The PDK used here is ASAP7 with modified .lib files: the timing, capacitance and power values were changed, while the .lef, .gds and wire RC files are unchanged. All results below are for the modified .lib, and differ from what the original PDK gives.

<file path="config.mk">
export PLATFORM = asap7
export DESIGN_NAME = fetch_unit
export DESIGN_NICKNAME = d
export VERILOG_FILES = /design/src/rtl/core_pkg.sv /design/src/rtl/fetch_fifo.sv /design/src/rtl/fetch_unit.sv
export SDC_FILE = /design/constraint.sdc
export NUM_CORES = 1
export LEC_CHECK = 0
export BUFFER_PORTS_ARGS = -buffer_cell BUFx2_ASAP7_75t_R
export CORE_ASPECT_RATIO = 0.7
export CORE_UTILIZATION = 50
export CORNER = TC
export DETAILED_ROUTE_END_ITERATION = 8
export GPL_TIMING_DRIVEN = 0
export PLACE_DENSITY = 0.83
export SETUP_SLACK_MARGIN = 2.0
export SLEW_MARGIN = 25
export SYNTH_ARGS = -nofsm -noshare
export SYNTH_HDL_FRONTEND = slang
export SYNTH_SLANG_ARGS = --single-unit
export TC_NLDM_LIB_FILES = /design/modified/asap7sc7p5t_AO_RVT_TT_nldm_211120.lib /design/modified/asap7sc7p5t_INVBUF_RVT_TT_nldm_220122.lib /design/modified/asap7sc7p5t_OA_RVT_TT_nldm_211120.lib /design/modified/asap7sc7p5t_SIMPLE_RVT_TT_nldm_211120.lib /design/modified/asap7sc7p5t_SEQ_RVT_TT_nldm_220123.lib
</file>
<file path="constraint.sdc">
# times in ps, capacitances in fF
create_clock -name clk -period 460 [get_ports clk]
set_clock_uncertainty 10 [all_clocks]
set_input_delay 46 -clock clk [delete_from_list [all_inputs] [get_ports clk]]
set_output_delay 46 -clock clk [all_outputs]
set_load 5 [all_outputs]
</file>
<file path="src/rtl/core_pkg.sv">
// Shared RV32I core definitions: data width, instruction field positions
// and the fetch-stage state encoding.
package core_pkg;

    localparam int XLEN = 32;

    localparam int OPCODE_LSB = 0;
    localparam int OPCODE_MSB = 6;
    localparam int FUNCT3_LSB = 12;
    localparam int FUNCT3_MSB = 14;
    localparam int FUNCT7_LSB = 25;
    localparam int FUNCT7_MSB = 31;

    typedef enum logic [1:0] {
        FS_RESET = 2'd0,
        FS_RUN   = 2'd1,
        FS_FAULT = 2'd2
    } fetch_state_e;

endpackage

</file>
<file path="src/rtl/fetch_fifo.sv">
// Small synchronous FIFO with flush; push and pop in one cycle are both
// honoured, including push while full when a pop frees the slot.
module fetch_fifo #(
    parameter int  WIDTH = 32,
    parameter int  DEPTH = 2,
    localparam int PTR_W = $clog2(DEPTH),
    localparam int CNT_W = PTR_W + 1
) (
    input  logic             clk,
    input  logic             rst_n,
    input  logic             flush,
    input  logic             push,
    input  logic [WIDTH-1:0] push_data,
    input  logic             pop,
    output logic [WIDTH-1:0] head_data,
    output logic [CNT_W-1:0] count
);

    logic [WIDTH-1:0] mem [DEPTH];
    logic [PTR_W-1:0] wr_ptr;
    logic [PTR_W-1:0] rd_ptr;
    logic             do_push;
    logic             do_pop;

    assign do_pop    = pop && (count != '0);
    assign do_push   = push && ((count != CNT_W'(DEPTH)) || do_pop);
    assign head_data = mem[rd_ptr];

    // Storage is cleared on reset so the head reads as zero out of reset.
    always_ff @(posedge clk) begin
        if (!rst_n) begin
            wr_ptr <= '0;
            rd_ptr <= '0;
            count  <= '0;
            for (int i = 0; i < DEPTH; i++) begin
                mem[i] <= '0;
            end
        end else if (flush) begin
            wr_ptr <= '0;
            rd_ptr <= '0;
            count  <= '0;
        end else begin
            if (do_push) begin
                mem[wr_ptr] <= push_data;
                wr_ptr      <= wr_ptr + 1'b1;
            end
            if (do_pop) begin
                rd_ptr <= rd_ptr + 1'b1;
            end
            count <= count + CNT_W'(do_push) - CNT_W'(do_pop);
        end
    end

endmodule

</file>
<file path="src/rtl/fetch_unit.sv">
// RV32I instruction fetch: PC, request issue, in-order instruction buffer and
// redirect squash. FETCH_MISALIGN_TRAP_EN adds the misaligned-redirect FAULT state.
//
// state    | meaning
// FS_RESET | held in reset; no requests, decode idle
// FS_RUN   | normal sequential fetch
// FS_FAULT | misaligned redirect seen; fetch halted until an aligned redirect
module fetch_unit
    import core_pkg::*;
#(
    parameter logic [XLEN-1:0] RESET_PC   = 32'h0000_0000,
    parameter int              FIFO_DEPTH = 2
) (
    input  logic            clk,
    input  logic            rst_n,
    output logic            imem_req_valid,
    input  logic            imem_req_ready,
    output logic [XLEN-1:0] imem_req_addr,
    input  logic            imem_rsp_valid,
    input  logic [XLEN-1:0] imem_rsp_data,
    input  logic            redirect_valid,
    input  logic [XLEN-1:0] redirect_pc,
    output logic            dec_valid,
    input  logic            dec_ready,
    output logic [XLEN-1:0] dec_instr,
    output logic [XLEN-1:0] dec_pc,
    output logic [6:0]      dec_opcode,
    output logic [2:0]      dec_funct3,
    output logic [6:0]      dec_funct7
`ifdef FETCH_MISALIGN_TRAP_EN
    ,
    output logic            misalign_fault
`endif
);

    localparam int             CNT_W   = $clog2(FIFO_DEPTH) + 1;
    localparam logic [CNT_W:0] DEPTH_W = (CNT_W + 1)'(FIFO_DEPTH);

    fetch_state_e      state_q, state_d;
    logic [XLEN-1:0]   fetch_pc_q, fetch_pc_d;
    logic [CNT_W-1:0]  inflight_q, inflight_d;
    logic [CNT_W-1:0]  discard_q, discard_d;
    logic [CNT_W-1:0]  ifq_count, pcq_count;
    logic [2*XLEN-1:0] ifq_head;
    logic [XLEN-1:0]   pcq_head;
    logic [XLEN-1:0]   redirect_target;
    logic [CNT_W:0]    occupancy;
    logic              misaligned;
    logic              dec_pop;
    logic              req_fire;
    logic              rsp_seen;
    logic              rsp_keep;
    logic              pcq_push;

    always_comb begin
`ifdef FETCH_MISALIGN_TRAP_EN
        misaligned      = (redirect_pc[1:0] != 2'b00);
        redirect_target = redirect_pc;
`else
        misaligned      = 1'b0;
        redirect_target = redirect_pc & {{(XLEN-2){1'b1}}, 2'b00};
`endif
        dec_valid = (state_q == FS_RUN) && (ifq_count != '0) && !redirect_valid;
        dec_pop   = dec_valid && dec_ready;

        // A slot freed by this cycle's pop is reusable at once, so a depth-2
        // buffer sustains one instruction per cycle with 1-cycle memory.
        occupancy      = {1'b0, ifq_count} + {1'b0, inflight_q} - {{CNT_W{1'b0}}, dec_pop};
        imem_req_valid = (state_q == FS_RUN) && (occupancy < DEPTH_W);
        req_fire       = imem_req_valid && imem_req_ready;

        rsp_seen = imem_rsp_valid && (inflight_q != '0);
        rsp_keep = rsp_seen && (discard_q == '0) && (pcq_count != '0)
                   && (state_q == FS_RUN) && !redirect_valid;
        pcq_push = req_fire && !redirect_valid;

        inflight_d = inflight_q + CNT_W'(req_fire) - CNT_W'(rsp_seen);

        discard_d = discard_q;
        if (redirect_valid) begin
            discard_d = inflight_d;
        end else if (rsp_seen && (discard_q != '0)) begin
            discard_d = discard_q - 1'b1;
        end

        fetch_pc_d = fetch_pc_q;
        if (redirect_valid) begin
            fetch_pc_d = redirect_target;
        end else if (req_fire) begin
            fetch_pc_d = fetch_pc_q + XLEN'(4);
        end

        state_d = state_q;
        case (state_q)
            FS_RESET: state_d = (redirect_valid && misaligned) ? FS_FAULT : FS_RUN;
            FS_RUN:   if (redirect_valid && misaligned)  state_d = FS_FAULT;
            FS_FAULT: if (redirect_valid && !misaligned) state_d = FS_RUN;
            default:  state_d = FS_RESET;
        endcase
    end

    always_ff @(posedge clk) begin
        if (!rst_n) begin
            state_q    <= FS_RESET;
            fetch_pc_q <= RESET_PC;
            inflight_q <= '0;
            discard_q  <= '0;
        end else begin
            state_q    <= state_d;
            fetch_pc_q <= fetch_pc_d;
            inflight_q <= inflight_d;
            discard_q  <= discard_d;
        end
    end

    fetch_fifo #(
        .WIDTH (2 * XLEN),
        .DEPTH (FIFO_DEPTH)
    ) u_instr_fifo (
        .clk       (clk),
        .rst_n     (rst_n),
        .flush     (redirect_valid),
        .push      (rsp_keep),
        .push_data ({imem_rsp_data, pcq_head}),
        .pop       (dec_pop),
        .head_data (ifq_head),
        .count     (ifq_count)
    );

    // Address of each live request, consumed as its response is buffered.
    fetch_fifo #(
        .WIDTH (XLEN),
        .DEPTH (FIFO_DEPTH)
    ) u_pc_queue (
        .clk       (clk),
        .rst_n     (rst_n),
        .flush     (redirect_valid),
        .push      (pcq_push),
        .push_data (fetch_pc_q),
        .pop       (rsp_keep),
        .head_data (pcq_head),
        .count     (pcq_count)
    );

    assign imem_req_addr = fetch_pc_q;
    assign dec_instr     = ifq_head[2*XLEN-1:XLEN];
    assign dec_pc        = ifq_head[XLEN-1:0];
    assign dec_opcode    = dec_instr[OPCODE_MSB:OPCODE_LSB];
    assign dec_funct3    = dec_instr[FUNCT3_MSB:FUNCT3_LSB];
    assign dec_funct7    = dec_instr[FUNCT7_MSB:FUNCT7_LSB];
`ifdef FETCH_MISALIGN_TRAP_EN
    assign misalign_fault = (state_q == FS_FAULT);
`endif

endmodule

</file>
<file path="asap7_excerpts/config.mk">
# Some lines of asap7/config.mk
# A value set with ?= is a default, which the design's own settings replace.
export DONT_USE_CELLS          = *x1p*_ASAP7* *xp*_ASAP7*
export DONT_USE_CELLS          += SDF* ICG*
export PLACE_DENSITY ?= 0.60
export MIN_ROUTING_LAYER       ?= M2
export MIN_CLK_ROUTING_LAYER   ?= M4
export MAX_ROUTING_LAYER       ?= M7
</file>
<file path="asap7_excerpts/tech.lef">
# Some lines of asap7/lef/asap7_tech_1x_201209.lef
LAYER M1
  TYPE ROUTING ;
  DIRECTION VERTICAL ;
  PITCH 0.036 ;
  WIDTH 0.018 ;
END M1
LAYER M2
  TYPE ROUTING ;
  DIRECTION HORIZONTAL ;
  WIDTH 0.018 ;
  PITCH 0.045 0.036 ;
END M2
LAYER M3
  TYPE ROUTING ;
  DIRECTION VERTICAL ;
  PITCH 0.036 ;
  WIDTH 0.018 ;
END M3
LAYER M4
  TYPE ROUTING ;
  DIRECTION HORIZONTAL ;
  PITCH 0.048 ;
  WIDTH 0.024 ;
END M4
LAYER M5
  TYPE ROUTING ;
  DIRECTION VERTICAL ;
  PITCH 0.048 ;
  WIDTH 0.024 ;
END M5
LAYER M6
  TYPE ROUTING ;
  DIRECTION HORIZONTAL ;
  PITCH 0.064 ;
  WIDTH 0.032 ;
END M6
LAYER M7
  TYPE ROUTING ;
  DIRECTION VERTICAL ;
  PITCH 0.064 ;
  WIDTH 0.032 ;
  TYPE ROUTING ;
  DIRECTION VERTICAL ;
END M7
# Some lines of asap7/lef/asap7sc7p5t_28_R_1x_220121a.lef
SITE asap7sc7p5t
  CLASS CORE ;
  SIZE 0.054 BY 0.270 ;
END asap7sc7p5t
</file>
<file path="asap7_excerpts/setRC.tcl">
# Some lines of asap7/setRC.tcl
# Resistance in kohm and capacitance in fF, per um of wire. Final timing uses extracted values instead.
set_layer_rc -layer M2 -resistance 4.62311E-02 -capacitance 1.84542E-01
set_layer_rc -layer M3 -resistance 3.63251E-02 -capacitance 1.53955E-01
set_layer_rc -layer M4 -resistance 2.03083E-02 -capacitance 1.89434E-01
set_layer_rc -layer M5 -resistance 1.93005E-02 -capacitance 1.71593E-01
set_layer_rc -layer M6 -resistance 1.18619E-02 -capacitance 1.76146E-01
set_layer_rc -layer M7 -resistance 1.25311E-02 -capacitance 1.47030E-01
set_wire_rc -signal -resistance 3.23151E-02 -capacitance 1.73323E-01
set_wire_rc -clock -resistance 5.13971E-02 -capacitance 1.44549E-01
</file>
<file path="asap7_excerpts/modified/cells.lib">
/* modified .lib (not the original values) */
/* An excerpt, not the whole library; the values are the modified ones that the flow read. Cells:
   for some kinds of gate, the type with the most instances after synthesis of run 1. Some cells of
   the worst setup path after synthesis of run 1 are included. Some of that path's arcs have their
   delay table, with only the index points near the path's slews and loads. Further tables are
   examples, with their first few index points only. All files have the units and conditions of the
   first. Everything else is left out. */
/* /design/modified/asap7sc7p5t_AO_RVT_TT_nldm_211120.lib (modified) */
library (asap7sc7p5t_AO_RVT_TT_nldm_211120) {
  delay_model : table_lookup;
  capacitive_load_unit (1,ff);
  leakage_power_unit : "1pW";
  time_unit : "1ps";
  voltage_unit : "1V";
  nom_voltage : 0.7;
  lu_table_template (delay_template_7x7_x1) {
    variable_1 : input_net_transition;
    variable_2 : total_output_net_capacitance;
  }
  cell (AO21x1_ASAP7_75t_R) {
    area : 0.08748;
    leakage_power () {
      value : 46.1065;
    }
    pin (Y) {
      direction : output;
      function : "(A1 * A2) + (B)";
    }
    pin (A1) {
      direction : input;
      capacitance : 0.850718;
    }
    pin (A2) {
      direction : input;
      capacitance : 0.872131;
    }
    pin (B) {
      direction : input;
      capacitance : 0.873228;
    }
  }
  cell (AOI211x1_ASAP7_75t_R) {
    area : 0.17496;
    pin (Y) {
      direction : output;
      function : "(!A1 * !B * !C) + (!A2 * !B * !C)";
      timing () {
        related_pin : "A2";
        timing_sense : negative_unate;
        timing_type : combinational;
        cell_fall (delay_template_7x7_x1) {
          index_1 ("10, 20");
          index_2 ("5.76, 11.52");
          values ( \
            "42.3108, 72.811", \
            "45.1668, 75.7839" \
          );
        }
      }
    }
    pin (A1) {
      direction : input;
      capacitance : 1.25667;
    }
    pin (A2) {
      direction : input;
      capacitance : 1.38474;
    }
    pin (B) {
      direction : input;
      capacitance : 1.34743;
    }
    pin (C) {
      direction : input;
      capacitance : 1.47521;
    }
  }
}
/* /design/modified/asap7sc7p5t_INVBUF_RVT_TT_nldm_220122.lib (modified) */
library (asap7sc7p5t_INVBUF_RVT_TT_nldm_211120) {
  lu_table_template (delay_template_7x7_x1) {
    variable_1 : input_net_transition;
    variable_2 : total_output_net_capacitance;
  }
  cell (BUFx2_ASAP7_75t_R) {
    area : 0.0729;
    leakage_power () {
      value : 51.8419;
    }
    pin (Y) {
      direction : output;
      function : "A";
    }
    pin (A) {
      direction : input;
      capacitance : 0.699905;
    }
  }
  cell (BUFx6f_ASAP7_75t_R) {
    area : 0.1458;
    pin (Y) {
      direction : output;
      function : "A";
      timing () {
        related_pin : "A";
        timing_sense : positive_unate;
        timing_type : combinational;
        cell_rise (delay_template_7x7_x1) {
          index_1 ("10, 20");
          index_2 ("5.76, 11.52");
          values ( \
            "12.0553, 14.7808", \
            "14.1646, 16.8788" \
          );
        }
        cell_fall (delay_template_7x7_x1) {
          index_1 ("10, 20");
          index_2 ("5.76, 11.52, 23.04");
          values ( \
            "12.7592, 15.1703, 19.4721", \
            "15.0265, 17.4379, 21.7294" \
          );
        }
      }
    }
    pin (A) {
      direction : input;
      capacitance : 1.57576;
    }
  }
  cell (INVx1_ASAP7_75t_R) {
    area : 0.04374;
    leakage_power () {
      value : 33.7648;
    }
    pin (Y) {
      direction : output;
      function : "!A";
      timing () {
        related_pin : "A";
        timing_sense : negative_unate;
        timing_type : combinational;
        cell_rise (delay_template_7x7_x1) {
          index_1 ("5, 10");
          index_2 ("0.72, 1.44, 2.88");
          values ( \
            "4.55872, 6.49523, 10.2798", \
            "5.74158, 7.66649, 11.4265" \
          );
        }
      }
    }
    pin (A) {
      direction : input;
      capacitance : 0.886497;
    }
  }
}
/* /design/modified/asap7sc7p5t_OA_RVT_TT_nldm_211120.lib (modified) */
library (asap7sc7p5t_OA_RVT_TT_nldm_211120) {
  lu_table_template (delay_template_7x7_x1) {
    variable_1 : input_net_transition;
    variable_2 : total_output_net_capacitance;
  }
  power_lut_template (power_template_7x7_x1) {
    variable_1 : input_transition_time;
    variable_2 : total_output_net_capacitance;
  }
  cell (OA21x2_ASAP7_75t_R) {
    area : 0.10206;
    leakage_power () {
      value : 99.5803;
    }
    pin (Y) {
      direction : output;
      function : "(A1 * B) + (A2 * B)";
      internal_power () {
        related_pin : "B";
        when : "(!A1 * A2)";
        rise_power (power_template_7x7_x1) {
          index_1 ("5, 10, 20");
          index_2 ("1.44, 2.88, 5.76");
          values ( \
            "0.132157, 0.138543, 0.145023", \
            "0.129339, 0.135533, 0.142178", \
            "0.126155, 0.129023, 0.13624" \
          );
        }
      }
    }
    pin (A1) {
      direction : input;
      capacitance : 0.593512;
    }
    pin (A2) {
      direction : input;
      capacitance : 0.625833;
    }
    pin (B) {
      direction : input;
      capacitance : 0.61274;
    }
  }
  cell (OA31x2_ASAP7_75t_R) {
    area : 0.2187;
    pin (Y) {
      direction : output;
      function : "(A1 * B1) + (A2 * B1) + (A3 * B1)";
      timing () {
        related_pin : "A1";
        timing_sense : positive_unate;
        timing_type : combinational;
        cell_fall (delay_template_7x7_x1) {
          index_1 ("5, 10");
          index_2 ("1.44, 2.88, 5.76, 11.52");
          values ( \
            "21.6906, 24.8429, 30.0143, 39.0357", \
            "22.7331, 25.8865, 31.0613, 40.1062" \
          );
        }
      }
    }
    pin (A1) {
      direction : input;
      capacitance : 0.943479;
    }
    pin (A2) {
      direction : input;
      capacitance : 0.948359;
    }
    pin (A3) {
      direction : input;
      capacitance : 1.13809;
    }
    pin (B1) {
      direction : input;
      capacitance : 0.536926;
    }
  }
}
/* /design/modified/asap7sc7p5t_SIMPLE_RVT_TT_nldm_211120.lib (modified) */
library (asap7sc7p5t_SIMPLE_RVT_TT_nldm_211120) {
  lu_table_template (delay_template_7x7_x1) {
    variable_1 : input_net_transition;
    variable_2 : total_output_net_capacitance;
  }
  power_lut_template (power_template_7x7_x1) {
    variable_1 : input_transition_time;
    variable_2 : total_output_net_capacitance;
  }
  cell (AND2x2_ASAP7_75t_R) {
    area : 0.08748;
    pin (Y) {
      direction : output;
      function : "(A * B)";
      timing () {
        related_pin : "A";
        timing_sense : positive_unate;
        timing_type : combinational;
        cell_fall (delay_template_7x7_x1) {
          index_1 ("80, 160, 320");
          index_2 ("1.44, 2.88");
          values ( \
            "26.8861, 29.0863", \
            "35.8557, 38.2908", \
            "48.2271, 51.0138" \
          );
        }
      }
    }
    pin (A) {
      direction : input;
      capacitance : 0.599324;
    }
    pin (B) {
      direction : input;
      capacitance : 0.652639;
    }
  }
  cell (AND3x1_ASAP7_75t_R) {
    area : 0.08748;
    leakage_power () {
      value : 37.2812;
    }
    pin (Y) {
      direction : output;
      function : "(A * B * C)";
      internal_power () {
        related_pin : "C";
        rise_power (power_template_7x7_x1) {
          index_1 ("5, 10, 20");
          index_2 ("0.72, 1.44");
          values ( \
            "0.10288, 0.107368", \
            "0.0994972, 0.103779", \
            "0.0945096, 0.0983947" \
          );
        }
      }
    }
    pin (A) {
      direction : input;
      capacitance : 0.731296;
    }
    pin (B) {
      direction : input;
      capacitance : 0.685739;
    }
    pin (C) {
      direction : input;
      capacitance : 0.68484;
    }
  }
  cell (NAND2x1_ASAP7_75t_R) {
    area : 0.08748;
    leakage_power () {
      value : 71.1637;
    }
    pin (Y) {
      direction : output;
      function : "(!A) + (!B)";
      timing () {
        related_pin : "A";
        timing_sense : negative_unate;
        timing_type : combinational;
        cell_rise (delay_template_7x7_x1) {
          index_1 ("5, 10");
          index_2 ("0.72, 1.44");
          values ( \
            "7.78283, 10.006", \
            "9.06937, 11.3655" \
          );
        }
      }
    }
    pin (A) {
      direction : input;
      capacitance : 1.49518;
    }
    pin (B) {
      direction : input;
      capacitance : 1.4954;
    }
  }
  cell (NOR2x1_ASAP7_75t_R) {
    area : 0.08748;
    leakage_power () {
      value : 44.3139;
    }
    pin (Y) {
      direction : output;
      function : "(!A * !B)";
      timing () {
        related_pin : "A";
        timing_sense : negative_unate;
        timing_type : combinational;
        cell_rise (delay_template_7x7_x1) {
          index_1 ("5, 10");
          index_2 ("0.72, 1.44");
          values ( \
            "4.93795, 6.43068", \
            "5.73794, 7.24246" \
          );
        }
      }
    }
    pin (A) {
      direction : input;
      capacitance : 1.00136;
    }
    pin (B) {
      direction : input;
      capacitance : 1.01718;
    }
  }
  cell (OR3x1_ASAP7_75t_R) {
    area : 0.08748;
    leakage_power () {
      value : 46.4297;
    }
    pin (Y) {
      direction : output;
      function : "(A) + (B) + (C)";
    }
    pin (A) {
      direction : input;
      capacitance : 0.899094;
    }
    pin (B) {
      direction : input;
      capacitance : 0.840654;
    }
    pin (C) {
      direction : input;
      capacitance : 0.841089;
    }
  }
  cell (OR3x2_ASAP7_75t_R) {
    area : 0.10206;
    pin (Y) {
      direction : output;
      function : "(A) + (B) + (C)";
      timing () {
        related_pin : "B";
        timing_sense : positive_unate;
        timing_type : combinational;
        cell_fall (delay_template_7x7_x1) {
          index_1 ("10, 20, 40");
          index_2 ("1.44, 2.88, 5.76");
          values ( \
            "24.086, 26.9081, 31.4078", \
            "25.6996, 28.5227, 33.0319", \
            "29.0248, 31.8196, 36.3222" \
          );
        }
      }
    }
    pin (A) {
      direction : input;
      capacitance : 0.899019;
    }
    pin (B) {
      direction : input;
      capacitance : 0.83769;
    }
    pin (C) {
      direction : input;
      capacitance : 0.882314;
    }
  }
  cell (TIELOx1_ASAP7_75t_R) {
    area : 0.04374;
    leakage_power () {
      value : 1.15891;
    }
    pin (L) {
      direction : output;
      function : "0";
    }
  }
  cell (XNOR2x2_ASAP7_75t_R) {
    area : 0.16038;
    leakage_power () {
      value : 111.172;
    }
    pin (Y) {
      direction : output;
      function : "(A * B) + (!A * !B)";
      timing () {
        related_pin : "A";
        timing_sense : positive_unate;
        timing_type : combinational;
        when : "B";
        cell_rise (delay_template_7x7_x1) {
          index_1 ("5, 10");
          index_2 ("1.44, 2.88");
          values ( \
            "20.78, 24.287", \
            "21.8756, 25.3821" \
          );
        }
      }
    }
    pin (A) {
      direction : input;
      capacitance : 1.06019;
    }
    pin (B) {
      direction : input;
      capacitance : 1.02498;
    }
  }
}
/* /design/modified/asap7sc7p5t_SEQ_RVT_TT_nldm_220123.lib (modified) */
library (asap7sc7p5t_SEQ_RVT_TT_nldm_220123) {
  lu_table_template (delay_template_7x7) {
    variable_1 : input_net_transition;
    variable_2 : total_output_net_capacitance;
  }
  power_lut_template (passive_power_template_7x1) {
    variable_1 : input_transition_time;
  }
  cell (DFFHQNx1_ASAP7_75t_R) {
    area : 0.2916;
    leakage_power () {
      value : 144.734;
    }
    pin (QN) {
      direction : output;
      function : "IQN";
      timing () {
        related_pin : "CLK";
        timing_sense : non_unate;
        timing_type : rising_edge;
        cell_rise (delay_template_7x7) {
          index_1 ("5, 10");
          index_2 ("0.72, 1.44, 2.88");
          values ( \
            "31.4134, 34.6782, 39.9956", \
            "32.5696, 35.8381, 41.1566" \
          );
        }
      }
    }
    pin (CLK) {
      direction : input;
      capacitance : 0.531704;
      internal_power () {
        when : "(!D * !QN)";
        fall_power (passive_power_template_7x1) {
          index_1 ("5, 10, 20");
          values ( \
            "0.510715, 0.50766, 0.50241" \
          );
        }
      }
    }
    pin (D) {
      direction : input;
      capacitance : 0.625881;
    }
    ff (IQN,IQNN) {
      clocked_on : "CLK";
      next_state : "!D";
    }
  }
}
</file>
The following results are with the modified .lib, not the original.
Use of the excerpt's cells after synthesis of run 1
instances and area
  library cell                   number  area (um^2)
  DFFHQNx1                       229     66.776
  INVx1                          173     7.567
  BUFx2                          95      6.926
  AND3x1                         87      7.611
  OA21x2                         77      7.859
  AO21x1                         72      6.299
  NAND2x1                        68      5.949
  OR3x1                          64      5.599
  AND2x2                         58      5.074
  NOR2x1                         15      1.312
  BUFx6f                         9       1.312
  XNOR2x2                        8       1.283
  OA31x2                         2       0.437
  AOI211x1                       2       0.350
  OR3x2                          2       0.204
  TIELOx1                        1       0.044
  types not in the excerpt (24)  262     32.207
  total                          1224    156.808

Slew, load and delay along the worst setup path after synthesis of run 1
Ideal clock, no wire load.

launch
  path kind = register to register
  clock arrival at the launching flip-flop = 0.0 ps

arcs
  library cell  timing arc  edges         slew at the input (ps)  fanout  load capacitance (fF)  cell delay (ps)  output arrival (ps)
  DFFHQNx1      CLK -> QN   rise -> rise  0.0                     1       1.57                   34.0             34.0
  BUFx6f        A -> Y      rise -> rise  17.4                    8       8.27                   14.8             48.8
  AOI211x1      A2 -> Y     rise -> fall  10.6                    5       8.35                   56.2             105.0
  AND2x2        A -> Y      fall -> fall  104.8                   1       0.94                   28.9             133.9
  OA31x2        A1 -> Y     fall -> fall  7.7                     3       3.13                   25.8             159.7
  OR3x2         B -> Y      fall -> fall  17.0                    4       4.05                   29.9             189.6
  OR3x2         C -> Y      fall -> fall  16.0                    3       4.73                   31.1             220.7
  BUFx6f        A -> Y      fall -> fall  17.5                    10      12.91                  17.4             238.1
  OAI22x1       A2 -> Y     fall -> rise  12.4                    1       0.63                   10.7             248.8

end of the path
  data arrival time = 248.8 ps
  data required time = 435.7 ps
  slack = 186.9 ps

The following results are with the modified .lib, not the original.
==> results of run 1 <==
## worst paths after layout
path,startpoint,to,slack [ps],cells after the start
max,state_q[0]$_SDFFE_PN0N_,u_instr_fifo.mem[1][48]$_SDFFCE_PN0P_,162,7
min reg2reg,u_pc_queue.mem[0][13]$_SDFFCE_PN0P_,u_pc_queue.mem[0][13]$_SDFFCE_PN0P_,27,1
max reg2reg,state_q[0]$_SDFFE_PN0N_,u_instr_fifo.mem[1][48]$_SDFFCE_PN0P_,162,7
min,imem_rsp_data[15],u_instr_fifo.mem[0][47]$_SDFFCE_PN0P_,4,3
## power by group through the flow
stage                     sequential (mW)  clock (mW)  combinational, mW
after CTS                           0.550       0.470              0.105
after floorplan                     0.560           0             0.0705
final                               0.549       0.470              0.107
after global placement              0.562           0             0.0980
after detailed placement            0.563           0             0.0986
after global routing                0.549       0.491              0.111
## cell type report
type	count	area, µm²
Buffer	118	9.64
Clock buffer	38	6.17
Clock inverter	1	0.0729
Fill cell	1515	125
Inverter	173	7.57
Multi-Input combinational cell	703	72.8
Sequential cell	229	66.8
Tap cell	108	3.15
Tie cell	4	0.175
Timing Repair Buffer	233	17.0
## routing by layer
layer	routed length [µm]	global-route usage (%)	share of wire, %
M2	1410	29.4	38
M3	1630	20.4	44
M4	565	3.47	15
M5	127	2.22	3.4
M6	0	0	0
M7	0	0	0
## cells by family (layout without fill, tap and decap cells)
family	count (synthesis)	count (layout)	synth area share, %
simple gates	343	343	19.8
compound gates	348	348	25.4
buf+inv	291	563	11.0
flops	229	229	42.6
other cells	1	4	0.0279
xor+xnor	12	12	1.26
## tightest hold or removal path, cell delays in order
cell                delay, ps
BUFx2_ASAP7_75t_R          10
BUFx2_ASAP7_75t_R          12
AO22x1_ASAP7_75t_R         17
## sequential cells by signal (all words and copies together), names as in the netlist, named ones only
signal	count
u_instr_fifo.mem	124
u_pc_queue.mem	60
imem_req_addr	30
discard_q	2
inflight_q	2
u_instr_fifo.count	2
u_pc_queue.count	2
state_q	1
u_instr_fifo.rd_ptr	1
u_instr_fifo.wr_ptr	1
u_pc_queue.rd_ptr	1
u_pc_queue.wr_ptr	1
## layout by cell type, fill, tap and decap left out, types with 3 or more instances in the layout
| cell type | netlist | routed |
|---|---|---|
| AND2x2_ASAP7_75t_R | 58 | 58 |
| AND3x1_ASAP7_75t_R | 87 | 87 |
| AND4x1_ASAP7_75t_R | 6 | 6 |
| AND5x1_ASAP7_75t_R | 5 | 5 |
| AO21x1_ASAP7_75t_R | 72 | 72 |
| AO21x2_ASAP7_75t_R | 31 | 31 |
| AO221x1_ASAP7_75t_R | 7 | 7 |
| AO22x1_ASAP7_75t_R | 33 | 33 |
| AO32x1_ASAP7_75t_R | 10 | 10 |
| AOI21x1_ASAP7_75t_R | 5 | 5 |
| BUFx10_ASAP7_75t_R | 0 | 3 |
| BUFx2_ASAP7_75t_R | 95 | 334 |
| BUFx3_ASAP7_75t_R | 13 | 13 |
| BUFx4_ASAP7_75t_R | 0 | 3 |
| BUFx6f_ASAP7_75t_R | 9 | 9 |
| BUFx8_ASAP7_75t_R | 0 | 25 |
| DFFHQNx1_ASAP7_75t_R | 229 | 229 |
| INVx1_ASAP7_75t_R | 173 | 173 |
| NAND2x1_ASAP7_75t_R | 68 | 68 |
| NOR2x1_ASAP7_75t_R | 15 | 15 |
| OA211x2_ASAP7_75t_R | 6 | 6 |
| OA21x2_ASAP7_75t_R | 77 | 77 |
| OAI21x1_ASAP7_75t_R | 41 | 41 |
| OAI22x1_ASAP7_75t_R | 60 | 60 |
| OR2x2_ASAP7_75t_R | 12 | 12 |
| OR3x1_ASAP7_75t_R | 64 | 64 |
| OR4x1_ASAP7_75t_R | 12 | 12 |
| OR5x1_ASAP7_75t_R | 7 | 7 |
| TIELOx1_ASAP7_75t_R | 1 | 4 |
| XNOR2x1_ASAP7_75t_R | 3 | 3 |
| XNOR2x2_ASAP7_75t_R | 8 | 8 |
## through the flow
stage	cells	power (mW)	instance area (µm²)	setup slack, ps
global placement	1511	0.660	173	157
detailed placement	1511	0.661	173	156
CTS	1594	1.13	182	166
finish	1607	1.13	183	162
floorplan	1227	0.631	157	187
global route	1607	1.15	183	156
==> run summary, run 1 <==
In this run the count of I/O pins placed on the die edge is 185. The number of detailed-routing iterations run before antenna repair came out at 4. The remaining antenna violation count after routing came out at 0. The clock network fraction of design power came out at 41.7%. The switching power came out at 305 µW. The master of the slowest instance on the critical path is AOI211x1_ASAP7_75t_R. The wire length of the first global-routing pass came out at 5680 µm. The count of endpoints failing hold in the final timing report is 0. The element type at the critical path start is a register.

Power spread over the standard cell area amounts to 6150 nW/µm². The cell family contributing the most delay on the critical path is simple AND/OR/NAND/NOR gates. The overall routed net length came out at 3740 µm. The insertion delay of the later-clocked pin in the worst-skew pair is 64 ps.

The maximum number of pins on one net before global-route repair came out at 14. The root buffer cell chosen for the clock tree is BUFx4_ASAP7_75t_R. The critical setup path kind is register to register.

The worst slew margin relative to its limit came out at 71.3%. The floorplan die height is 16.8 µm. The core box area came out at 308 µm². The die width came out at 23.2 µm. TritonCTS built the clock tree.

The final routed wire length divided by cell count came out at 2.33 µm. The tightest min-delay check is of the input port to register type. The data required time at the worst endpoint came out at 501 ps. The worst endpoint data arrival time came out at 339 ps.

The number of gates given a new drive strength after cts came out at 0. Static timing analysis puts the maximum clock frequency at 3.36 GHz. The switching share of total power is 27.1%. The largest stage delay on the critical path is 51 ps. The cell repeated most along the worst path is BUFx2_ASAP7_75t_R. The tool flagged a number of max-cap violations equal to 0.

The total setup violations reported at the end of the flow is 0. The floorplan die area came out at 390 µm². The maximum buffer depth of the clock tree is 3.

The H-tree depth is 1. The sequential share of the synthesized area came out at 42.6%. The final max-slew violation count came out at 0.

Synthesis inferred 229 register bits. Traced cell by cell, the critical path runs through OR2x2, OR5x1, AOI211x1, AND3x1, BUFx2, BUFx2, AO21x1. The mean cell area of the mapped netlist came out at 0.128 µm². The leading cell type by number of instances after synthesis is DFFHQNx1_ASAP7_75t_R. The number of setup buffers added after CTS came out at 0. The antenna diode count came out at 0. The aggregate negative setup slack is 0 ps. The clock-pin slew on the worst setup and hold paths is 12 ps.

The portion of total power attributed to combinational logic is 9.5%. The leading register cell type out of synthesis is DFFHQNx1_ASAP7_75t_R. The HPWL after detailed placement is 2770 µm.

The total overflow left after global routing is 0. The net count of the finished layout is 1555. In the routed layout, each cell is associated on average with a via count of 7.55. The maximum net fanout on the critical path came out at 10.

The post-detailed-route DRC marker count came out at 0. The top cell type by area accounts for 42.6% of the synthesized area. The floorplan has 54 rows. The run finished with clean final reports. On the final layout, the worst hold slack is 3.58 ps. The post-cts hold buffer count is 44. The fraction of final layout cells with drive strength greater than 1 is 39.6%. The endpoint class of the critical path is a register. The clock buffer count from CTS is 23. The worst IR drop on VDD is 0.00301 V. Detailed routing inserted a total of 12.1k vias. The leakage power is 93.5 nW. The via count of the first global-routing pass is 10.6k. The post-layout minimum cycle time came out at 298 ps. After technology mapping, the gate count stands at 1224. By area the synthesized netlist is led by DFFHQNx1_ASAP7_75t_R (43%), OAI22x1_ASAP7_75t_R (5.6%), OA21x2_ASAP7_75t_R (5.0%). After synthesis, the most frequently instantiated cells are DFFHQNx1_ASAP7_75t_R (229), INVx1_ASAP7_75t_R (173), BUFx2_ASAP7_75t_R (95). The number of port buffers is 176.

The post-synthesis instance area is 157 µm². The relative area change from synthesis to final layout came out at 16.9%. The routability congestion estimate from global placement is 0.565. After synthesis, the share of flip-flops with an asynchronous set or reset is 0%. Of all cell types, the one taking the most synthesized area is DFFHQNx1_ASAP7_75t_R.

The starting utilization of the core area came out at 50.9%. The slew at the pin with the worst max-slew slack came out at 91.7 ps. The clock sink count came out at 229.

Cell internal power was estimated by the tool at 822 µW. The part of the cycle the worst path needs came out at 64.7%. The total track usage came out at 11.3%.

The post-layout utilization of the core is 59.5%. Setup repair after global routing left no endpoint under its margin. The first routing iteration left 251 violations.

The sequential fraction of design power is 48.8%. The count of different cell masters after synthesis is 40. The number of synthesis warnings came out at 1.

The buffer and inverter count on the worst path came out at 2.
(Power assumes the default switching activity.)
==> run 2, diff against run 1 <==
--- a/config.mk
+++ b/config.mk
@@ -11,7 +11,7 @@
 export CORNER = TC
 export DETAILED_ROUTE_END_ITERATION = 8
 export GPL_TIMING_DRIVEN = 0
-export PLACE_DENSITY = 0.83
+export PLACE_DENSITY = 0.86
 export SETUP_SLACK_MARGIN = 2.0
 export SLEW_MARGIN = 25
 export SYNTH_ARGS = -nofsm -noshare
==> constraint.sdc (replaced) <==
# times in ps, capacitances in fF
create_clock -name clk -period 245 [get_ports clk]
set_clock_uncertainty 10 [all_clocks]
set_input_delay 24.5 -clock clk [delete_from_list [all_inputs] [get_ports clk]]
set_output_delay 24.5 -clock clk [all_outputs]
set_load 5 [all_outputs]
The following results are with the modified .lib, not the original.
==> run 2 against run 1 <==
The run now ends with setup timing unresolved; die area unchanged; critical endpoint is now u_pc_queue.mem[1][8]$_SDFFCE_PN0P_; global-route usage grew 1.1 points; sequential power rose by 88%; highest routed layer is now M7; critical path type unchanged; register-to-register slack got worse by 180 ps.
==> run summary, run 2 (synthesis results as in run 1) <==
The critical setup path kind is register to register. The clock tree root buffer cell is BUFx4_ASAP7_75t_R. In this run the number of H-tree levels came out at 1. The count of endpoints failing hold in the final timing report came out at 0. The area of placed instances came out at 175 µm². The final reports fail on setup timing. During I/O placement, the number of pins put on the boundary was 185. 0 antenna diodes ended up in the layout. The fraction of M4 tracks used by global routing came out at 4.44%.

The post-route worst setup slack came out at -13.0 ps. The aggregate negative setup slack is -1279 ps. More flip-flops sit in one register than any other, and that register is u_instr_fifo.mem. The post-layout minimum cycle time came out at 258 ps. The floorplan die area came out at 390 µm². After detailed routing, the number of remaining DRC violations is 0. The via count of the first global-routing pass came to 11.9k. The number of vias per cell after detailed routing is 7.43. The insertion delay of the later-clocked pin in the worst-skew pair came out at 64 ps. In this run the most used layer during global routing was M2. The post-route cell area is 205 µm². The routing usage on M2 came out at 30.7%. The total setup violations reported at the end of the flow is 179. The register with the most flip-flops in the layout has 124 of them. After filler insertion, the fill cell instance count of the layout stands at 1431.

In this run the standard cell core region covers 308 µm². The wire length of the first global-routing pass is 6230 µm. The reg-to-reg setup timing slack came out at -13 ps.

The maximum buffer depth of the clock tree is 3. The part of the cycle the worst path needs came out at 105%. The worst slack on hold paths is 2.62 ps. Dividing the detail-routed wire length by the instance count gives 2.34 µm. The class of the tightest hold or removal check is input port to register.

The final layout contains 1734 nets. The routability congestion estimate from global placement is 0.579. The clock sink count is 229. The power density over cell area came out at 10400 nW/µm². After the first detailed-routing iteration, the DRC count stood at 301. Leaving out fill and tap cells, the most frequent cell in the layout is BUFx2_ASAP7_75t_R. The worst IR drop on VDD came out at 0.00545 V.

In this run the worst path has a maximum fanout of 6. Once layout is complete, the utilization of the core stands at 66.7%. The overall routed net length is 4190 µm. The final max-slew violation count came out at 0. The first detailed-routing pass took 4 iterations.

Entering global routing, the biggest net connects 14 pins. The flow ran to the end, but the final reports show violations. The data required time at the worst endpoint is 294 ps. The HPWL after detailed placement is 2770 µm. The relative area change from synthesis to final layout came out at 31.0%. For the pin with the worst max-slew slack, the measured transition is 60.7 ps. The TritonCTS clock tree is done. The clock buffer count from CTS came out at 23.

The worst endpoint data arrival time came out at 307 ps. Once detail routing completed, the nets flagged for antenna violations numbered 0. The die width is 23.2 µm. The total track usage came out at 12.4%. The fraction of final layout cells with drive strength greater than 1 is 49.2%. The element type at the critical path start is a register.

Timing analysis after detailed placement gives a worst setup slack of -37.9 ps. The leakage power came out at 111 nW. Setup repair after global routing could not meet its margin everywhere. The worst slew margin relative to its limit is 81.0%. The count of maximum capacitance violations is 0.

The cell row count is 54. The floorplan die height is 16.8 µm. The number of port buffers is 176. Based on the critical path, the design can be clocked at up to 3.88 GHz. For this run the aggregate overflow at the end of global routing stands at 0. For this configuration, the core starts out at a cell density of 50.9%. In the global route stage, M3 resource usage came out at 23.1%. The clock-pin slew on the worst setup and hold paths came out at 12 ps. The top cell types in the final layout, fill and taps aside, are BUFx2_ASAP7_75t_R (402), DFFHQNx1_ASAP7_75t_R (221), INVx1_ASAP7_75t_R (173). The detailed-route via count is 13.3k. The worst setup path is captured at a register.
==> run 2: changes by cell type in the layout (fill, tap and decap cells not counted), moves of 4 or more <==
cell and delta:
BUFx12f_ASAP7_75t_R +19, AO22x2_ASAP7_75t_R +33, BUFx3_ASAP7_75t_R +42, BUFx8_ASAP7_75t_R +4, DFFHQNx2_ASAP7_75t_R +8, AO22x1_ASAP7_75t_R -33
DFFHQNx1_ASAP7_75t_R -8, BUFx6f_ASAP7_75t_R +46, BUFx2_ASAP7_75t_R +68
==> run 2: stage by stage <==
stage,power [mW],std cells
5_1_grt,2.19,1788
6_report,2.14,1788
3_3_place_gp,1.24,1511
3_5_place_dp,1.24,1511
4_1_cts,2.13,1760
2_1_floorplan,1.19,1227
==> run 2: report_power, final <==
part           internal [mW]  switching [mW]
clock                  0.428           0.427
sequential              1.01          0.0190
combinational          0.114           0.147
==> run 2: critical path, stage by stage, from the launching register on <==
cell and delay, ps:
DFFHQNx2_ASAP7_75t_R 42, OR2x2_ASAP7_75t_R 19, OR5x2_ASAP7_75t_R 43, BUFx3_ASAP7_75t_R 16, AND3x1_ASAP7_75t_R 15, OR5x2_ASAP7_75t_R 40, BUFx6f_ASAP7_75t_R 15, BUFx6f_ASAP7_75t_R 13
AND3x1_ASAP7_75t_R 12, AO21x2_ASAP7_75t_R 24
==> run 2: path summary, 6_finish.rpt <==
| check | start | endpoint | cells after the start |
|---|---|---|---|
| worst min-delay path | imem_rsp_data[5] | u_instr_fifo.mem[0][37]$_SDFFCE_PN0P_ | 5 |
| worst min register to register | u_pc_queue.mem[0][13]$_SDFFCE_PN0P_ | u_pc_queue.mem[0][13]$_SDFFCE_PN0P_ | 1 |
| worst max register to register | state_q[0]$_SDFFE_PN0N_ | u_pc_queue.mem[1][8]$_SDFFCE_PN0P_ | 9 |
| worst max-delay path | state_q[0]$_SDFFE_PN0N_ | u_pc_queue.mem[1][8]$_SDFFCE_PN0P_ | 9 |
==> run 2: metal layers <==
| metal | wire length, µm | vias to the layer above |
|---|---|---|
| M7 | 3 | - |
| M6 | 8 | 2 |
| M5 | 133 | 10 |
| M4 | 694 | 174 |
| M3 | 1890 | 1190 |
| M2 | 1460 | 6924 |
| M1 | - | 4985 |
==> run 2: timing repair <==
| action | CTS | global route |
|---|---|---|
| gates cloned | 7 | 12 |
| hold buffers | 169 | 5 |
| endpoints found under the setup margin | 285 | 246 |
| hold endpoints to repair | 96 | 5 |
| gates resized for setup | 68 | 126 |
| pin swaps | 31 | 43 |
| setup buffers | 32 | 15 |
==> run 2: final cells by class <==
class                      count  area (µm²)  share of cell area (%)
buffer                       117        14.1                    6.89
clock buffer                  40        5.96                    2.90
clock inverter                 1      0.0729                  0.0355
inverter                     173        7.57                    3.68
multi-input combinational    703        74.1                    36.1
sequential                   229        66.9                    32.6
tap                          108        3.15                    1.53
tie                            4       0.175                  0.0852
timing repair buffer         413        33.4                    16.2
==> run 3, diff against run 2 <==
--- a/config.mk
+++ b/config.mk
@@ -6,7 +6,7 @@
 export NUM_CORES = 1
 export LEC_CHECK = 0
 export BUFFER_PORTS_ARGS = -buffer_cell BUFx2_ASAP7_75t_R
-export CORE_ASPECT_RATIO = 0.7
+export CORE_ASPECT_RATIO = 0.75
 export CORE_UTILIZATION = 50
 export CORNER = TC
 export DETAILED_ROUTE_END_ITERATION = 8
The following results are with the modified .lib, not the original.
==> run 3 against run 2 <==
The run still ends with setup timing unresolved; combinational power is essentially flat; non-clock buffer count up 17; setup slack worse by 4.6 ps; die area is 0.10% lower; register-to-register slack got worse by 5 ps; count of clock-buffer cells in the layout decreased by 6; wire length is 1.1% higher; core utilization fell by 0.69 points; global-route usage shrank 0.20 points; flip-flop and latch count unchanged; sequential power about the same; largest cell class unchanged.
==> run summary, run 3 (synthesis results as in run 1) <==
The reg-to-reg setup timing slack came out at -18 ps. More flip-flops sit in one register than any other, and that register is u_instr_fifo.mem. The clock sink count came out at 229. The area taken by flip-flops and latches is 66.9 µm². The post-layout total power came out at 2.11 mW. The run finished, with violations left. The routability congestion estimate from global placement is 0.574. The core box area came out at 309 µm². The maximum net fanout on the critical path is 10. The clock tree root buffer cell is BUFx4_ASAP7_75t_R. The number of top-level pins is 185.

The number of detailed-routing iterations run before antenna repair is 4. The largest single stage delay on the critical path is 46 ps. Of the total power, registers draw 48.8%.

In this run the worst setup path terminates at u_pc_queue.mem[1][20]$_SDFFCE_PN0P_. The floorplan step defined a die boundary enclosing 389 µm². After floorplanning, the core was divided into 56 placement rows. The number of flip-flops under the largest register name came out at 124. The switching power came out at 596 µW. The part of the cycle the worst path needs is 107%. The net count of the finished layout is 1751. The total track usage came out at 12.2%. Along the worst hold path, the cell count comes to 5. The post-route M2 wirelength came out at 1490 µm. The final reports fail on setup timing. The critical path is of the register to register type. The post-layout minimum cycle time is 263 ps. Dividing the detail-routed wire length by the instance count gives 2.35 µm. Global routing finished with a remaining overflow of 0. Setup repair after global routing could not meet its margin everywhere. Traced cell by cell, the critical path runs through OR2x2, OR5x2, BUFx3, BUFx3, AND3x1, OR5x2, BUFx6f, AND3x1, AO21x2. The worst IR drop on VDD is 0.00451 V. The leakage power is 108 nW.

The clock buffer count from CTS is 23. The final max-slew violation count was 0. The floorplan step set the die width to 22.4 µm. The length of routed M3 wiring is 1980 µm. The HPWL after detailed placement is 2750 µm.

The remaining antenna violation count after routing is 0. The layout has 1383 filler cells. The area taken by multi-input logic gates came out at 73.8 µm². Setup violations remaining at the end of the flow were counted as 207.

For this run, the top clock speed supported by timing is 3.81 GHz. In this run the number of cells on the critical path is 9. At the worst endpoint, the arrival time is 310 ps. The data required time at the worst endpoint came out at 293 ps. The number of vias per cell after detailed routing is 7.40. STA classifies the critical path endpoint as a register. Dividing total power by cell area gives a power density of 10300 nW/µm². STA classifies the critical path startpoint as a register.

The library cell used most frequently in the layout, excluding fill and tap cells, is BUFx2_ASAP7_75t_R. The category of cells accounting for the largest share of critical-path delay is simple AND/OR/NAND/NOR gates. Summed over all nets, wire length on M4 after detailed routing comes to 606 µm. The relative area change from synthesis to final layout came out at 30.0%. The endpoint of the most critical register-to-register path is u_pc_queue.mem[1][20]$_SDFFCE_PN0P_. The post-route worst setup slack came out at -17.7 ps. The via count of the first global-routing pass came out at 11.8k.

The reg-to-reg critical path startpoint is state_q[0]$_SDFFE_PN0N_. TritonCTS built the clock tree. The wire length of the first global-routing pass came out at 6130 µm. The switching share of total power came out at 28.3%. Among all stages on the critical path, the largest delay is contributed by OR5x2_ASAP7_75t_R. The repair_antennas step left the layout with diodes totalling 0. The maximum buffer depth of the clock tree is 3. The worst slew margin relative to its limit is 81.8%. The routed design has 4240 µm of wire. The tightest min-delay check is of the input port to register type. The top cell types in the final layout, fill and taps aside, are BUFx2_ASAP7_75t_R (430), DFFHQNx1_ASAP7_75t_R (221), INVx1_ASAP7_75t_R (173).

The post-detailed-route DRC marker count came out at 0. The fraction of final layout cells with drive strength greater than 1 is 49.3%. The internal power component came out at 1.51 mW. After clock tree synthesis, the clock-pin slew on the worst setup and hold paths is 13 ps.

The number of DRC violations after detailed-routing iteration 0 came out at 364. Tracing the worst setup path back leads to its startpoint at state_q[0]$_SDFFE_PN0N_. The number of standard cells in the layout, taps in and fillers out is 1805. The insertion delay of the later-clocked pin in the worst-skew pair came out at 65 ps. The maximum number of pins on one net before global-route repair is 15. The number of cells on the worst reg-to-reg path is 9.

Per report_power, the clock group accounts for 38.7% of the total. The count of endpoints failing hold in the final timing report is 0. The count of maximum capacitance violations came out at 0. The detailed-route via count came out at 13.4k.

The portion of total power attributed to combinational logic came out at 12.5%. For the pin with the worst max-slew slack, the measured transition is 58.1 ps. The H-tree depth came out at 1. The number of port buffers is 176. The starting utilization of the core area came out at 50.8%. The floorplan die height came out at 17.3 µm. The cell count after placement came out at 1515. The buffer and inverter count on the worst path is 3.
[run 3: how the worst min path moves through the flow]
stage | start | end
3_5_place_dp | imem_req_addr[31]$_SDFFE_PN0P_ | u_pc_queue.mem[0][31]$_SDFFCE_PN0P_
4_1_cts | redirect_pc[31] | imem_req_addr[31]$_SDFFE_PN0P_
3_3_place_gp | imem_req_addr[31]$_SDFFE_PN0P_ | u_pc_queue.mem[0][31]$_SDFFCE_PN0P_
5_1_grt | imem_rsp_data[13] | u_instr_fifo.mem[0][45]$_SDFFCE_PN0P_
2_1_floorplan | imem_rsp_data[0] | u_instr_fifo.mem[0][32]$_SDFFCE_PN0P_
6_report | imem_rsp_data[13] | u_instr_fifo.mem[0][45]$_SDFFCE_PN0P_
[run 3: cell type report]
| cell class | count | share of cell area, % |
|---|---|---|
| buffer | 118 | 6.25 |
| timing repair buffer | 429 | 16.7 |
| multi-input combinational | 703 | 36.2 |
| clock inverter | 3 | 0.107 |
| tie | 4 | 0.0858 |
| tap | 112 | 1.60 |
| sequential | 229 | 32.8 |
| clock buffer | 34 | 2.57 |
| inverter | 173 | 3.71 |
[run 3: power groups by stage]
stage / combinational [mW] / clock (mW) / sequential [mW]
5_1_grt: 0.272 / 0.850 / 1.03
3_3_place_gp: 0.187 / 0 / 1.06
2_1_floorplan: 0.135 / 0 / 1.05
4_1_cts: 0.244 / 0.812 / 1.03
6_report: 0.264 / 0.815 / 1.03
3_5_place_dp: 0.188 / 0 / 1.06
[run 3: stage by stage]
step / TNS (ps) / area, µm² / hold WS [ps] / utilization [%] / setup slack, ps
finish: -1775 / 204 / 2.56 / 66.0 / -17.7
global route: -2449 / 204 / -0.0953 / 66.0 / -21.3
CTS: -623 / 196 / 0.0447 / 63.7 / -10.7
detailed placement: -4308 / 175 / 26.6 / 56.7 / -38.6
global placement: -3861 / 175 / 26.7 / 56.7 / -35.8
floorplan: -2394 / 159 / 23.6 / - / -24.6
[run 3: metal layers]
| layer | share of wire, % | vias up | global-route usage (%) |
|---|---|---|---|
| M7 | 0 | - | 0 |
| M6 | 0.17 | 0 | 0 |
| M5 | 3.5 | 6 | 2.93 |
| M4 | 14 | 167 | 3.56 |
| M3 | 47 | 1119 | 23.6 |
| M2 | 35 | 7055 | 29.5 |
| M1 | - | 5016 | - |
[run 3: timing repair]
item | CTS | global route
endpoints found under the setup margin | 287 | 216
pin swaps | 18 | 38
setup buffers | 26 | 23
hold buffers | 169 | 18
hold endpoints to repair | 96 | 19
resized for setup | 47 | 103
cloned | 4 | 14
[run 3: worst min-delay path, stage by stage]
cell and delay (ps):
BUFx2_ASAP7_75t_R 10, BUFx2_ASAP7_75t_R 11, BUFx2_ASAP7_75t_R 11, BUFx2_ASAP7_75t_R 12, AO22x2_ASAP7_75t_R 17
